`src/rtl/br_trace_recorder.sv`:
```
// Branch trace recorder: captures resolved EX-stage branches into a
// first-word-fall-through FIFO during a recording run, with drop accounting.
module br_trace_recorder #(
  parameter int PC_LEN    = 32,
  parameter int INST_LEN  = 32,
  parameter int DEPTH     = 8,
  localparam int ENTRY_LEN = 2*PC_LEN + INST_LEN + 1
) (
  input  logic                 clk,
  input  logic                 rst,
  input  logic                 start,
  input  logic [15:0]          limit,
  input  logic                 ex_valid,
  input  logic                 ex_is_br,
  input  logic [PC_LEN-1:0]    ex_pc,
  input  logic [INST_LEN-1:0]  ex_inst,
  input  logic                 ex_taken,
  input  logic [PC_LEN-1:0]    ex_target,
  output logic                 rd_valid,
  input  logic                 rd_ready,
  output logic [ENTRY_LEN-1:0] rd_data,
  output logic                 busy,
  output logic                 done,
  output logic                 overflow,
  output logic [15:0]          rec_count,
  output logic [15:0]          drop_count
);

  localparam int AW = $clog2(DEPTH);

  typedef enum logic [1:0] {
    S_IDLE   = 2'd0,
    S_RECORD = 2'd1,
    S_DRAIN  = 2'd2,
    S_DONE   = 2'd3
  } state_t;

  state_t                r_state;
  logic [ENTRY_LEN-1:0]  r_mem [DEPTH];
  logic [AW-1:0]         r_wr_ptr;
  logic [AW-1:0]         r_rd_ptr;
  logic [AW:0]           r_count;
  logic [15:0]           r_limit;
  logic [15:0]           r_rec_count;
  logic [15:0]           r_drop_count;
  logic                  r_overflow;

  logic                  w_push_req;
  logic                  w_pop;
  logic                  w_full;
  logic                  w_accept;
  logic                  w_drop;
  logic                  w_limit_hit;
  logic [AW:0]           w_count_next;
  logic [ENTRY_LEN-1:0]  w_entry;

  // Entry layout, LSB first: pc, instruction, taken bit, target.
  assign w_entry = {ex_target, ex_taken, ex_inst, ex_pc};

  assign w_push_req = (r_state == S_RECORD) && ex_valid && ex_is_br;
  assign w_pop      = rd_valid && rd_ready;
  assign w_full     = (r_count == (AW+1)'(DEPTH));
  // A full FIFO can still take a push when the head leaves the same cycle.
  assign w_accept   = w_push_req && (!w_full || w_pop);
  assign w_drop     = w_push_req && !w_accept;

  assign w_count_next = r_count + (AW+1)'(w_accept) - (AW+1)'(w_pop);

  // Run ends when this cycle's accepted push brings the count to the limit.
  assign w_limit_hit = (r_limit != 16'd0) && w_accept &&
                       (({1'b0, r_rec_count} + 17'd1) >= {1'b0, r_limit});

  // Storage write; pointers decide visibility, so no reset is needed here.
  always_ff @(posedge clk) begin
    if (!rst && w_accept) begin
      r_mem[r_wr_ptr] <= w_entry;
    end
  end

  // FIFO pointers/occupancy, run counters and the recording state machine.
  always_ff @(posedge clk) begin
    if (rst) begin
      r_state      <= S_IDLE;
      r_wr_ptr     <= '0;
      r_rd_ptr     <= '0;
      r_count      <= '0;
      r_limit      <= '0;
      r_rec_count  <= '0;
      r_drop_count <= '0;
      r_overflow   <= 1'b0;
    end else begin
      if (w_accept) r_wr_ptr <= r_wr_ptr + 1'b1;
      if (w_pop)    r_rd_ptr <= r_rd_ptr + 1'b1;
      r_count <= w_count_next;

      if (w_accept && (r_rec_count != 16'hFFFF)) r_rec_count <= r_rec_count + 16'd1;
      if (w_drop) begin
        r_overflow <= 1'b1;
        if (r_drop_count != 16'hFFFF) r_drop_count <= r_drop_count + 16'd1;
      end

      case (r_state)
        S_IDLE, S_DONE: begin
          // Arming a run clears its statistics but keeps buffered entries.
          if (start) begin
            r_state      <= S_RECORD;
            r_limit      <= limit;
            r_rec_count  <= '0;
            r_drop_count <= '0;
            r_overflow   <= 1'b0;
          end
        end
        S_RECORD: begin
          if (w_limit_hit) r_state <= S_DRAIN;
        end
        S_DRAIN: begin
          if (w_count_next == '0) r_state <= S_DONE;
        end
        default: r_state <= S_IDLE;
      endcase
    end
  end

  assign rd_valid   = (r_count != '0);
  assign rd_data    = rd_valid ? r_mem[r_rd_ptr] : '0;
  assign busy       = (r_state == S_RECORD);
  assign done       = (r_state == S_DONE);
  assign overflow   = r_overflow;
  assign rec_count  = r_rec_count;
  assign drop_count = r_drop_count;

endmodule
```
`config.mk`:
```
export PLATFORM = ihp-sg13g2
export DESIGN_NAME = br_trace_recorder
export DESIGN_NICKNAME = d
export VERILOG_FILES = /design/src/rtl/br_trace_recorder.sv
export SDC_FILE = /design/constraint.sdc
export NUM_CORES = 1
export LEC_CHECK = 0
export BUFFER_PORTS_ARGS = -buffer_cell sg13g2_buf_2
export CAP_MARGIN = 20
export CORE_MARGIN = 18
export CORE_UTILIZATION = 50
export DETAILED_ROUTE_END_ITERATION = 8
export HOLD_SLACK_MARGIN = 0.05
export PLACE_DENSITY = 0.71
export SLEW_MARGIN = 20
export SYNTH_ARGS = -nofsm -noshare
export SYNTH_HDL_FRONTEND = slang
export SYNTH_SLANG_ARGS = --single-unit
```
`constraint.sdc`:
```
create_clock -name clk -period 1.65 [get_ports clk]
set_input_delay 0.33 -clock clk [delete_from_list [all_inputs] [get_ports clk]]
set_output_delay 0.33 -clock clk [all_outputs]
set_load 0.02 [all_outputs]
```
`ihp-sg13g2_excerpts/config.mk`:
```
# From ihp-sg13g2/config.mk (excerpt)
# A value set with ?= is a default, which the design's own settings replace.
export DONT_USE_CELLS += \
sg13g2_lgcp_1 \
sg13g2_sighold \
sg13g2_slgcp_1 \
sg13g2_dfrbp_2
export IO_PLACER_V ?= Metal2
export IO_PLACER_H ?= Metal3
export CORE_MARGIN ?= 17.5
export PLACE_DENSITY ?= 0.65
export MIN_ROUTING_LAYER    ?= Metal2
export MAX_ROUTING_LAYER    ?= Metal5
```
`ihp-sg13g2_excerpts/tech.lef`:
```
# From ihp-sg13g2/lef/sg13g2_tech.lef (excerpt)
LAYER Metal1
  TYPE ROUTING ;
  DIRECTION HORIZONTAL ;
  PITCH 0.42 ;
  WIDTH 0.16 ;
END Metal1
LAYER Metal2
  TYPE ROUTING ;
  DIRECTION VERTICAL ;
  PITCH 0.48 ;
  WIDTH 0.20 ;
END Metal2
LAYER Metal3
  TYPE ROUTING ;
  DIRECTION HORIZONTAL ;
  PITCH 0.42 ;
  WIDTH 0.20 ;
END Metal3
LAYER Metal4
  TYPE ROUTING ;
  DIRECTION VERTICAL ;
  PITCH 0.48 ;
  WIDTH 0.20 ;
END Metal4
LAYER Metal5
  TYPE ROUTING ;
  DIRECTION HORIZONTAL ;
  PITCH 0.42 ;
  WIDTH 0.20 ;
END Metal5
# From ihp-sg13g2/lef/sg13g2_stdcell.lef (excerpt)
SITE CoreSite
  CLASS CORE ;
  SIZE 0.48 BY 3.78 ;
END CoreSite
```
`ihp-sg13g2_excerpts/setRC.tcl`:
```
# From ihp-sg13g2/setRC.tcl (excerpt)
# kohm/um and pF/um, for estimates until the routed wires are extracted.
set_layer_rc -layer Metal2 -resistance 2.53519E-03 -capacitance 1.69121E-04
set_layer_rc -layer Metal3 -resistance 1.54329E-03 -capacitance 1.82832E-04
set_layer_rc -layer Metal4 -resistance 6.31424E-04 -capacitance 1.66454E-04
set_layer_rc -layer Metal5 -resistance 6.84051E-04 -capacitance 8.57431E-05
set_wire_rc -signal -resistance 2.07259E-03 -capacitance 1.73072E-04
set_wire_rc -clock -resistance 2.48603E-03 -capacitance 1.44812E-04
```
`ihp-sg13g2_excerpts/cells.lib`:
```
/* Parts of the Liberty data used for synthesis and timing (excerpt, values as in the source).
   Cells: for some kinds of gate, the type with the most total area after synthesis (run 1). It also
   covers part of the worst setup path after layout (run 1). Some of that path's arcs have their
   delay table, with only the index points near the path's slews and loads. Of an arc's conditions,
   only those that set its delay on the path are kept. Other cells, attributes and tables are
   omitted. */
/* ihp-sg13g2/lib/sg13g2_stdcell_typ_1p20V_25C.lib */
library (sg13g2_stdcell_typ_1p20V_25C) {
  delay_model : table_lookup;
  capacitive_load_unit (1,pf);
  leakage_power_unit : "1pW";
  time_unit : "1ns";
  voltage_unit : "1V";
  input_threshold_pct_fall : 50;
  input_threshold_pct_rise : 50;
  nom_temperature : 25;
  nom_voltage : 1.2;
  output_threshold_pct_fall : 50;
  output_threshold_pct_rise : 50;
  slew_lower_threshold_pct_fall : 20;
  slew_lower_threshold_pct_rise : 20;
  slew_upper_threshold_pct_fall : 80;
  slew_upper_threshold_pct_rise : 80;
  operating_conditions (sg13g2_stdcell_typ_1p20V_25C) {
    process : 1;
    temperature : 25;
    voltage : 1.2;
  }
  lu_table_template (TIMING_DELAY_7x7ds1) {
    variable_1 : input_net_transition;
    variable_2 : total_output_net_capacitance;
  }
  cell (sg13g2_a21oi_1) {
    area : 9.072;
    cell_leakage_power : 114.477;
    pin (Y) {
      direction : "output";
      function : "!((A1*A2)+B1)";
    }
    pin (A1) {
      direction : "input";
      capacitance : 0.00301392;
      rise_capacitance : 0.00298592;
      fall_capacitance : 0.00304192;
    }
    pin (A2) {
      direction : "input";
      capacitance : 0.00304949;
      rise_capacitance : 0.00309582;
      fall_capacitance : 0.00300316;
    }
    pin (B1) {
      direction : "input";
      capacitance : 0.00287829;
      rise_capacitance : 0.0029488;
      fall_capacitance : 0.00280779;
    }
  }
  cell (sg13g2_buf_1) {
    area : 7.2576;
    cell_leakage_power : 110.317;
    pin (X) {
      direction : "output";
      function : "A";
    }
    pin (A) {
      direction : "input";
      capacitance : 0.00226339;
      rise_capacitance : 0.00229273;
      fall_capacitance : 0.00223405;
    }
  }
  cell (sg13g2_buf_2) {
    area : 9.072;
    pin (X) {
      direction : "output";
      function : "A";
      timing () {
        related_pin : "A";
        timing_sense : positive_unate;
        timing_type : combinational;
        cell_rise (TIMING_DELAY_7x7ds1) {
          index_1 ("0.0186, 0.0966");
          index_2 ("0.001, 0.0468");
          values ( \
            "0.0560683, 0.126202", \
            "0.0935084, 0.164723" \
          );
        }
      }
    }
    pin (A) {
      direction : "input";
      capacitance : 0.00261926;
      rise_capacitance : 0.002663;
      fall_capacitance : 0.00257552;
    }
  }
  cell (sg13g2_dfrbpq_1) {
    area : 48.9888;
    cell_leakage_power : 510.516;
    pin (Q) {
      direction : "output";
      function : "IQ";
    }
    pin (CLK) {
      direction : "input";
      capacitance : 0.00276968;
      rise_capacitance : 0.00296935;
      fall_capacitance : 0.00253673;
    }
    pin (D) {
      direction : "input";
      capacitance : 0.00141962;
      rise_capacitance : 0.00140953;
      fall_capacitance : 0.00142972;
    }
    pin (RESET_B) {
      direction : "input";
      capacitance : 0.00508666;
      rise_capacitance : 0.00509659;
      fall_capacitance : 0.00507838;
    }
    ff (IQ,IQN) {
      clear : "RESET_B'";
      clocked_on : "CLK";
      next_state : "D";
    }
  }
  cell (sg13g2_dfrbpq_2) {
    area : 50.8032;
    pin (Q) {
      direction : "output";
      function : "IQ";
      timing () {
        related_pin : "CLK";
        timing_sense : non_unate;
        timing_type : rising_edge;
        cell_fall (TIMING_DELAY_7x7ds1) {
          index_1 ("0.0186, 0.0966");
          index_2 ("0.001, 0.0468, 0.078");
          values ( \
            "0.166796, 0.229169, 0.264228", \
            "0.204373, 0.266674, 0.301771" \
          );
        }
      }
    }
    pin (CLK) {
      direction : "input";
      capacitance : 0.00277906;
      rise_capacitance : 0.00297907;
      fall_capacitance : 0.00254571;
    }
    pin (D) {
      direction : "input";
      capacitance : 0.00142328;
      rise_capacitance : 0.00141333;
      fall_capacitance : 0.00143324;
    }
    pin (RESET_B) {
      direction : "input";
      capacitance : 0.00513072;
      rise_capacitance : 0.00514108;
      fall_capacitance : 0.00512209;
    }
    ff (IQ,IQN) {
      clear : "RESET_B'";
      clocked_on : "CLK";
      next_state : "D";
    }
  }
  cell (sg13g2_mux2_1) {
    area : 18.144;
    cell_leakage_power : 246.339;
    pin (X) {
      direction : "output";
      function : "(!S*A0)+(S*A1)";
    }
    pin (A0) {
      direction : "input";
      capacitance : 0.00278055;
      rise_capacitance : 0.00282301;
      fall_capacitance : 0.00273808;
    }
    pin (A1) {
      direction : "input";
      capacitance : 0.00288461;
      rise_capacitance : 0.0029269;
      fall_capacitance : 0.00284232;
    }
    pin (S) {
      direction : "input";
      capacitance : 0.00505031;
      rise_capacitance : 0.00509659;
      fall_capacitance : 0.00500403;
    }
  }
  cell (sg13g2_nand3_1) {
    area : 9.072;
    pin (Y) {
      direction : "output";
      function : "!(A*B*C)";
      timing () {
        related_pin : "A";
        timing_sense : negative_unate;
        timing_type : combinational;
        cell_fall (TIMING_DELAY_7x7ds1) {
          index_1 ("0.0186, 0.0966");
          index_2 ("0.001, 0.0234");
          values ( \
            "0.0439296, 0.180243", \
            "0.0694206, 0.217081" \
          );
        }
      }
    }
    pin (A) {
      direction : "input";
      capacitance : 0.00287977;
      rise_capacitance : 0.00291574;
      fall_capacitance : 0.0028438;
    }
    pin (B) {
      direction : "input";
      capacitance : 0.00300949;
      rise_capacitance : 0.00311491;
      fall_capacitance : 0.00290407;
    }
    pin (C) {
      direction : "input";
      capacitance : 0.00297917;
      rise_capacitance : 0.00310025;
      fall_capacitance : 0.00285809;
    }
  }
  cell (sg13g2_o21ai_1) {
    area : 9.072;
    pin (Y) {
      direction : "output";
      function : "!((A1+A2)*B1)";
      timing () {
        related_pin : "B1";
        timing_sense : negative_unate;
        timing_type : combinational;
        when : "(!A1 * A2)";
        cell_fall (TIMING_DELAY_7x7ds1) {
          index_1 ("0.0186, 0.0966");
          index_2 ("0.001, 0.0234");
          values ( \
            "0.0305325, 0.125421", \
            "0.0513187, 0.164905" \
          );
        }
      }
    }
    pin (A1) {
      direction : "input";
      capacitance : 0.00337155;
      rise_capacitance : 0.00346418;
      fall_capacitance : 0.00327892;
    }
    pin (A2) {
      direction : "input";
      capacitance : 0.0033406;
      rise_capacitance : 0.00352754;
      fall_capacitance : 0.00315366;
    }
    pin (B1) {
      direction : "input";
      capacitance : 0.00320963;
      rise_capacitance : 0.00329962;
      fall_capacitance : 0.00311964;
    }
  }
}
```
# --- Cells and area after synthesis (run 1), for the excerpt's cell types ---
synth_cell_usage:
  columns: ["lib_cell", "n", "area_um2"]
  rows:
  - ["dfrbpq_1", 840, 41150.6]
  - ["mux2_1", 778, 14116.0]
  - ["buf_1", 212, 1538.6]
  - ["a21oi_1", 137, 1242.9]
  - ["buf_2", 65, 589.7]
  - ["o21ai_1", 27, 244.9]
  - ["nand3_1", 21, 190.5]
  - ["types not in the excerpt (32)", 738, 12804.1]
  - ["total", 2818, 71877.4]

# --- Worst setup path after layout (run 1), arc by arc ---
# With extracted wires. A load is pins plus wire; the timer also models wire resistance, so a delay can differ from the table's value at that load.
layout_launch:
  path_type: "reg2reg"
  launch_clock_arrival_ns: 0.3518
layout_arcs:
  columns: ["lib_cell", "arc", "edge_in_out", "input_wire_delay_ns", "input_slew_ns", "fanout", "output_load_pF", "arc_delay_ns"]
  rows:
  - ["dfrbpq_2", "CLK to Q", "rise to fall", 0.0000, 0.0251, 2, 0.0120, 0.1848]
  - ["nor3_2", "A to Y", "fall to rise", 0.0001, 0.0317, 2, 0.0063, 0.0976]
  - ["buf_1", "A to X", "rise to rise", 0.0000, 0.0752, 1, 0.0048, 0.0851]
  - ["buf_1", "A to X", "rise to rise", 0.0001, 0.0311, 1, 0.0072, 0.0733]
  - ["buf_1", "A to X", "rise to rise", 0.0001, 0.0386, 1, 0.0070, 0.0759]
  - ["buf_1", "A to X", "rise to rise", 0.0001, 0.0380, 1, 0.0050, 0.0698]
  - ["buf_1", "A to X", "rise to rise", 0.0001, 0.0305, 1, 0.0050, 0.0666]
  - ["buf_2", "A to X", "rise to rise", 0.0000, 0.0301, 1, 0.0052, 0.0681]
  - ["buf_2", "A to X", "rise to rise", 0.0001, 0.0232, 1, 0.0054, 0.0649]
  - ["buf_2", "A to X", "rise to rise", 0.0001, 0.0231, 1, 0.0128, 0.0762]
  - ["buf_2", "A to X", "rise to rise", 0.0003, 0.0367, 1, 0.0073, 0.0744]
  - ["buf_2", "A to X", "rise to rise", 0.0001, 0.0272, 1, 0.0067, 0.0690]
  - ["buf_2", "A to X", "rise to rise", 0.0001, 0.0257, 1, 0.0039, 0.0640]
  - ["buf_2", "A to X", "rise to rise", 0.0000, 0.0206, 1, 0.0065, 0.0654]
  - ["buf_2", "A to X", "rise to rise", 0.0001, 0.0250, 1, 0.0051, 0.0655]
  - ["buf_2", "A to X", "rise to rise", 0.0000, 0.0228, 1, 0.0070, 0.0672]
  - ["nand3_1", "A to Y", "rise to fall", 0.0001, 0.0260, 1, 0.0037, 0.0629]
  - ["nand3b_1", "B to Y", "fall to rise", 0.0000, 0.0578, 1, 0.0038, 0.0522]
  - ["o21ai_1", "B1 to Y", "rise to fall", 0.0000, 0.0450, 1, 0.0046, 0.0540]
  - ["a21oi_1", "A2 to Y", "fall to rise", 0.0000, 0.0522, 1, 0.0062, 0.0978]
  - ["and3_1", "A to X", "rise to rise", 0.0001, 0.0887, 1, 0.0058, 0.1347]
layout_path_end:
  arrival_ns: 2.0228
  required_ns: 1.8818
  slack_ns: -0.1410

==> flow_metrics.tcl, run 1 <==
set metrics [dict create \
    wl_metal4_microns 1300 \
    nets 4299 \
    syn_inst 2818 \
    diodes 0 \
    fmax_mhz 558 \
    cp-start-kind "flop" \
    clock_path_buffers 3 \
    drv_fanout 1 \
    hold_class "in -> reg" \
    grt_usage_pct 9.56 \
    syn_to_final_growth_pct 30.3 \
    tightest_slew_ns 0.333 \
    die_area_sq_um 172000 \
    fill_cells 6193 \
    layout_common_cells "tiehi (840), dfrbpq_1 (829), mux2_1 (778), buf_2 (255), buf_16 (220)" \
    ys.flop_type "dfrbpq_1" \
    period_share_pct 109 \
    grt_max_degree 17 \
    grt-ovfl-total 0 \
    clock_tree.root_cell "buf_16" \
    drc_errors 0 \
    rsz0062_at_grt "true" \
    routedWlPerCell_microns 31.3 \
    fp.dieH_microns 415 \
    p_leak_uw 3.93 \
    netlist.area_leader.share_pct 57.3 \
    arrival_ns 2.02 \
    p_per_area_nw_per_um2 588 \
    timing.critical_path.mode_cell "buf_2" \
    yosysSeqAreaShare_pct 57.3 \
    ant_nets 0 \
    fin_worst_skew_ns 0.00880 \
    grt_pass1_vias 25900 \
    core_region_area_sq_um 143000 \
    place_hpwl_microns 94800 \
    viasPerCell 5.70 \
    numClockSinks 840 \
    wl_metal2_microns 71100 \
    rows 100 \
    slowest_stage "dfrbpq_2" \
    final_common_cell "tiehi" \
    start_util_pct 50.2 \
    yosys_register_bits 840 \
    slew_headroom_pct 86.7 \
    grt_first_pass_wirelength_microns 195000 \
    n_tap_cell 0 \
    ys_warn_count 1 \
    htreeDepth 4 \
    critPathBufInv 14 \
    seq_area_sq_um 41200 \
    multi_input_area_sq_um 28100 \
    fin_crit_ns 1.79 \
    drtIter0Drc 1024 \
    maxCapViolations 0 \
    worst_slack_ns -0.141 \
    syn_avg_cell_area_sq_um 25.5 \
    dr.pass1.iters 4 \
    finalInstanceArea_sq_um 93700 \
    route.metal3.wl_microns 58700 \
    cts_made_buffers 122 \
    gp_congestion 0.500 \
    violations "fanout limit, setup timing" \
    routed_wl_microns 131000 \
    grt_antenna_before_repair 0 \
    clk_transition_reported_paths_ns 0.03 \
    end_kind "flop" \
    ir_drop_uv 15000 \
    synth_area_leaders "dfrbpq_1 (57%), mux2_1 (20%), mux4_1 (10%)" \
    hold_violations 0 \
    place_ws_ns -0.0807 \
    fin_util_pct 65.4 \
    cts_tree "done" \
    num_vias 23800 \
    critical_path_class "reg -> reg" \
    io_pins 252 \
    crit_required_ns 1.88 \
    status "finished with violations" \
    final_max_slew_viol_count 0 \
    post_synth_num_cell_types 39 \
    placed_area_sq_um 82500 \
    finalSetupViolCount 67 \
    drive_above_1_share_pct 20.1 \
    yosysTopAreaCell "dfrbpq_1" \
    crit_chain "nor3_2, buf_1, buf_1, buf_1, buf_1, buf_1, buf_2, buf_2, buf_2, buf_2, buf_2, buf_2, buf_2, buf_2, buf_2, nand3_1, nand3b_1, o21ai_1, a21oi_1, and3_1" \
    clkLatencyLatePin_ns 0.35 \
    die_x_microns 415 \
    cpPeakStageDelay_ns 0.18 \
    path_delay_family "buffers and inverters" \
    synth_area_sq_um 71900 \
    portBuffers 251 \
    crit_fanout 2 \
    whs_ns 0.157 \
]
## synthesized netlist by cell type, types with 6 or more instances
library cell / n
mux2_1: 778
and2_1: 10
inv_1: 20
xor2_1: 19
nand3_1: 21
a21oi_1: 137
or2_1: 6
buf_8: 15
nor4_1: 9
buf_4: 45
o21ai_1: 27
nand4_1: 10
nor2_1: 49
xnor2_1: 23
mux4_1: 194
a21o_1: 6
and3_1: 8
nand2b_1: 105
nand2_1: 163
buf_2: 65
nor2b_1: 13
buf_1: 212
a221oi_1: 8
nor3_1: 10
dfrbpq_1: 840
## metal layers
metal   part of all wire [%]  GRT usage [%]  up-vias
Metal1                     -              -    12800
Metal2                    54           22.8    10800
Metal3                    45           16.0      232
Metal4                  0.99         0.0121        2
Metal5                0.0061              0        -
## logic make-up after synthesis
family / synth area share (%)
other cells: 0.0101
flops: 57.3
xor+xnor: 0.848
compound gates: 2.39
buf+inv: 4.51
simple gates: 5.07
mux: 29.9
## per-stage QoR
stage          instances  total power (uW)  setup TNS [ns]
3_5_place_dp        3948             35400          -0.166
4_1_cts             4104             54000          -11.75
6_report            4185             55000           -2.35
5_1_grt             4185             56500          -29.95
3_3_place_gp        3948             35300          -0.266
2_1_floorplan       3657             33000         -0.0328
## worst register-to-register path, stage delays in order, from the launching register on
cell	delay, ns
dfrbpq_2	0.18
nor3_2	0.10
buf_1	0.09
buf_1	0.07
buf_1	0.08
buf_1	0.07
buf_1	0.07
buf_2	0.07
buf_2	0.07
buf_2	0.08
buf_2	0.07
buf_2	0.07
buf_2	0.06
buf_2	0.07
buf_2	0.07
buf_2	0.07
nand3_1	0.06
nand3b_1	0.05
o21ai_1	0.05
a21oi_1	0.10
and3_1	0.13
## path summary, 6_finish.rpt
kind	cells after the start	startpoint	end	slack [ns]
setup / recovery	20	r_count[3]	r_state[0]	-0.14
hold reg to reg	2	overflow	overflow	0.29
hold / removal	3	limit[10]	r_limit[10]	0.16
setup reg to reg	20	r_count[3]	r_state[0]	-0.14
## power by group
group	internal [uW]	total, uW	switching, uW
clock	11300	17400	6020
combinational	4780	8540	3760
sequential	28800	29100	340
## registers in the layout (all words and copies together) (netlist names), named ones only
| register | count |
|---|---|
| overflow | 1 |
| r_count | 4 |
| drop_count | 16 |
| r_state | 2 |
| r_wr_ptr | 3 |
| r_rd_ptr | 3 |
| rec_count | 16 |
| r_mem | 776 |
| r_limit | 16 |
## timing repair
action                                 4_1_cts  5_1_grt
pin swaps                                   40       64
setup buffers                               28       85
resized for setup                          271      228
hold buffers                                 0        2
setup endpoints to repair                  100      721
endpoints found under the hold margin        0        2
## cell type report
cell class | instances | area share [%]
inverters | 20 | 0.122
clock buffers | 129 | 6.25
tie cells | 840 | 6.51
flip-flops and latches | 840 | 44.0
multi-input cells | 1620 | 30.1
repair buffers | 736 | 13.1
No activity file was read; power rests on OpenSTA's default activity.
==> run 2: changes to the inputs <==
--- a/config.mk
+++ b/config.mk
@@ -12,6 +12,7 @@
 export DETAILED_ROUTE_END_ITERATION = 8
 export HOLD_SLACK_MARGIN = 0.05
 export PLACE_DENSITY = 0.71
+export SKIP_LAST_GASP = 1
 export SLEW_MARGIN = 20
 export SYNTH_ARGS = -nofsm -noshare
 export SYNTH_HDL_FRONTEND = slang
==> flow_metrics.tcl, run 2 (same netlist as run 1, synthesis figures left out) <==
set metrics [dict create \
    status "finished with violations" \
    violations "fanout limit, setup timing" \
    fin_crit_ns 1.83 \
    power_uw 55000 \
    slowest_stage "dfrbpq_2" \
    p_sw_uw 10100 \
    p_leak_uw 3.93 \
    start_util_pct 50.2 \
    syn_to_final_growth_pct 30.4 \
    regMostFlops "r_mem" \
    drtIter0Drc 967 \
    hold_violations 0 \
    final_common_cell "tiehi" \
    whs_ns 0.157 \
    num_vias 23900 \
    clock_path_buffers 3 \
    final_max_slew_viol_count 0 \
    grt_pass1_vias 25900 \
    numClockSinks 840 \
    ant_nets 0 \
    critical_path_class "reg -> reg" \
    viasPerCell 5.70 \
    grt_first_pass_wirelength_microns 195000 \
    portBuffers 251 \
    place_ws_ns -0.0807 \
    hold_class "in -> reg" \
    dr.pass1.iters 4 \
    core_region_area_sq_um 143000 \
    grt_max_degree 17 \
    period_share_pct 111 \
    gp_congestion 0.500 \
    crit_fanout 2 \
    grt-ovfl-total 0 \
    io_pins 252 \
    crit_required_ns 1.88 \
    cts_made_buffers 122 \
    finalSetupViolCount 76 \
    nets 4305 \
    diodes 0 \
    cpPeakStageDelay_ns 0.18 \
    wl_metal2_microns 71200 \
    clk_transition_reported_paths_ns 0.03 \
    slew_headroom_pct 86.1 \
    cp-start-kind "flop" \
    die_area_sq_um 172000 \
    die_x_microns 415 \
    arrival_ns 2.07 \
    critPathBufInv 14 \
    cts_tree "done" \
    route.metal3.wl_microns 58700 \
    place_hpwl_microns 94800 \
    grt_usage_pct 9.56 \
    routed_wl_microns 131000 \
    ir_drop_uv 15000 \
    clock_tree.root_cell "buf_16" \
    crit_chain "nor3_2, buf_1, buf_1, buf_1, buf_1, buf_1, buf_1, buf_1, buf_1, buf_1, buf_1, buf_1, buf_1, buf_1, buf_1, nand3_1, nand3b_1, o21ai_1, a21oi_1, and3_1" \
    fp.dieH_microns 415 \
    path_delay_family "buffers and inverters" \
    wl_metal4_microns 1320 \
    rows 100 \
    drive_above_1_share_pct 19.9 \
    drv_fanout 1 \
    grt_antenna_before_repair 0 \
    p_per_area_nw_per_um2 587 \
    clkLatencyLatePin_ns 0.35 \
    layout_common_cells "tiehi (840), dfrbpq_1 (830), mux2_1 (778), buf_2 (249), buf_16 (220)" \
    internal_power_uw 44900 \
    rsz0062_at_grt "true" \
    fmax_mhz 545 \
    tightest_slew_ns 0.348 \
    fill_cells 6185 \
    power.share.clock_pct 31.5 \
    end_kind "flop" \
    largest_reg_flops 776 \
    timing.critical_path.mode_cell "buf_1" \
    p_seq_share_pct 53.0 \
    p_sw_share_pct 18.4 \
    fin_worst_skew_ns 0.00846 \
    htreeDepth 4 \
    routedWlPerCell_microns 31.3 \
    worst_slack_ns -0.184 \
    comb_power_share_pct 15.5 \
    drc_errors 0 \
    maxCapViolations 0 \
    n_tap_cell 0 \
]
==> run 2: changes by cell type in the layout (fill, tap and decap cells not counted), sizes merged <==
cell  change
buf       +6
==> run 2: area by class of cell <==
type,count,area [sq um],area share [%]
sequential,840,41200,43.9
multi-input combinational,1620,28100,30.0
timing repair buffer,742,12300,13.2
tie,840,6100,6.51
clock buffer,129,5850,6.24
inverter,20,114,0.122
==> run 2: worst reg2reg max path: cells and delay by family (launching register included) <==
| kind | cells | stage delay, ns |
|---|---|---|
| flops | 1 | 0.18 |
| simple gates | 4 | 0.35 |
| compound gates | 2 | 0.15 |
| buf+inv | 14 | 1.03 |
==> run 2: path summary, 6_finish.rpt <==
path / from / to / slack [ns] / cells past startpoint
min reg2reg: overflow / overflow / 0.29 / 2
min: limit[4] / r_limit[4] / 0.16 / 3
max: r_count[3] / r_state[0] / -0.18 / 20
max reg2reg: r_count[3] / r_state[0] / -0.18 / 20
==> run 2: timing repair <==
action	CTS	global route
pin swaps	39	68
setup buffers	28	91
hold endpoints to repair	0	2
resized for setup	255	230
endpoints found under the setup margin	100	721
hold buffers	0	2
==> run 2: through the flow <==
stage / cells / utilization (%) / cell area (sq um) / setup TNS (ns)
after CTS: 4104 / 63.3 / 90600 / -11.96
final: 4191 / 65.5 / 93700 / -3.03
after global routing: 4191 / 65.5 / 93700 / -26.99
after global placement: 3948 / 57.6 / 82500 / -0.266
after floorplan: 3657 / - / 78000 / -0.0328
after detailed placement: 3948 / 57.6 / 82500 / -0.166
==> run 2: power by group through the flow <==
stage,logic [uW],registers (uW),clock network [uW]
after floorplan,3740,29200,0
after global placement,5950,29400,0
after detailed placement,6000,29400,0
after CTS,7290,29100,17500
after global routing,9090,29200,18200
final,8530,29100,17400
==> run 2: metal layers <==
layer,vias up,GRT usage [%],share of wire (%)
Metal4,4,0.0121,1.0
Metal3,238,16.0,45
Metal5,-,0,0.029
Metal2,10800,22.8,54
Metal1,12800,-,-
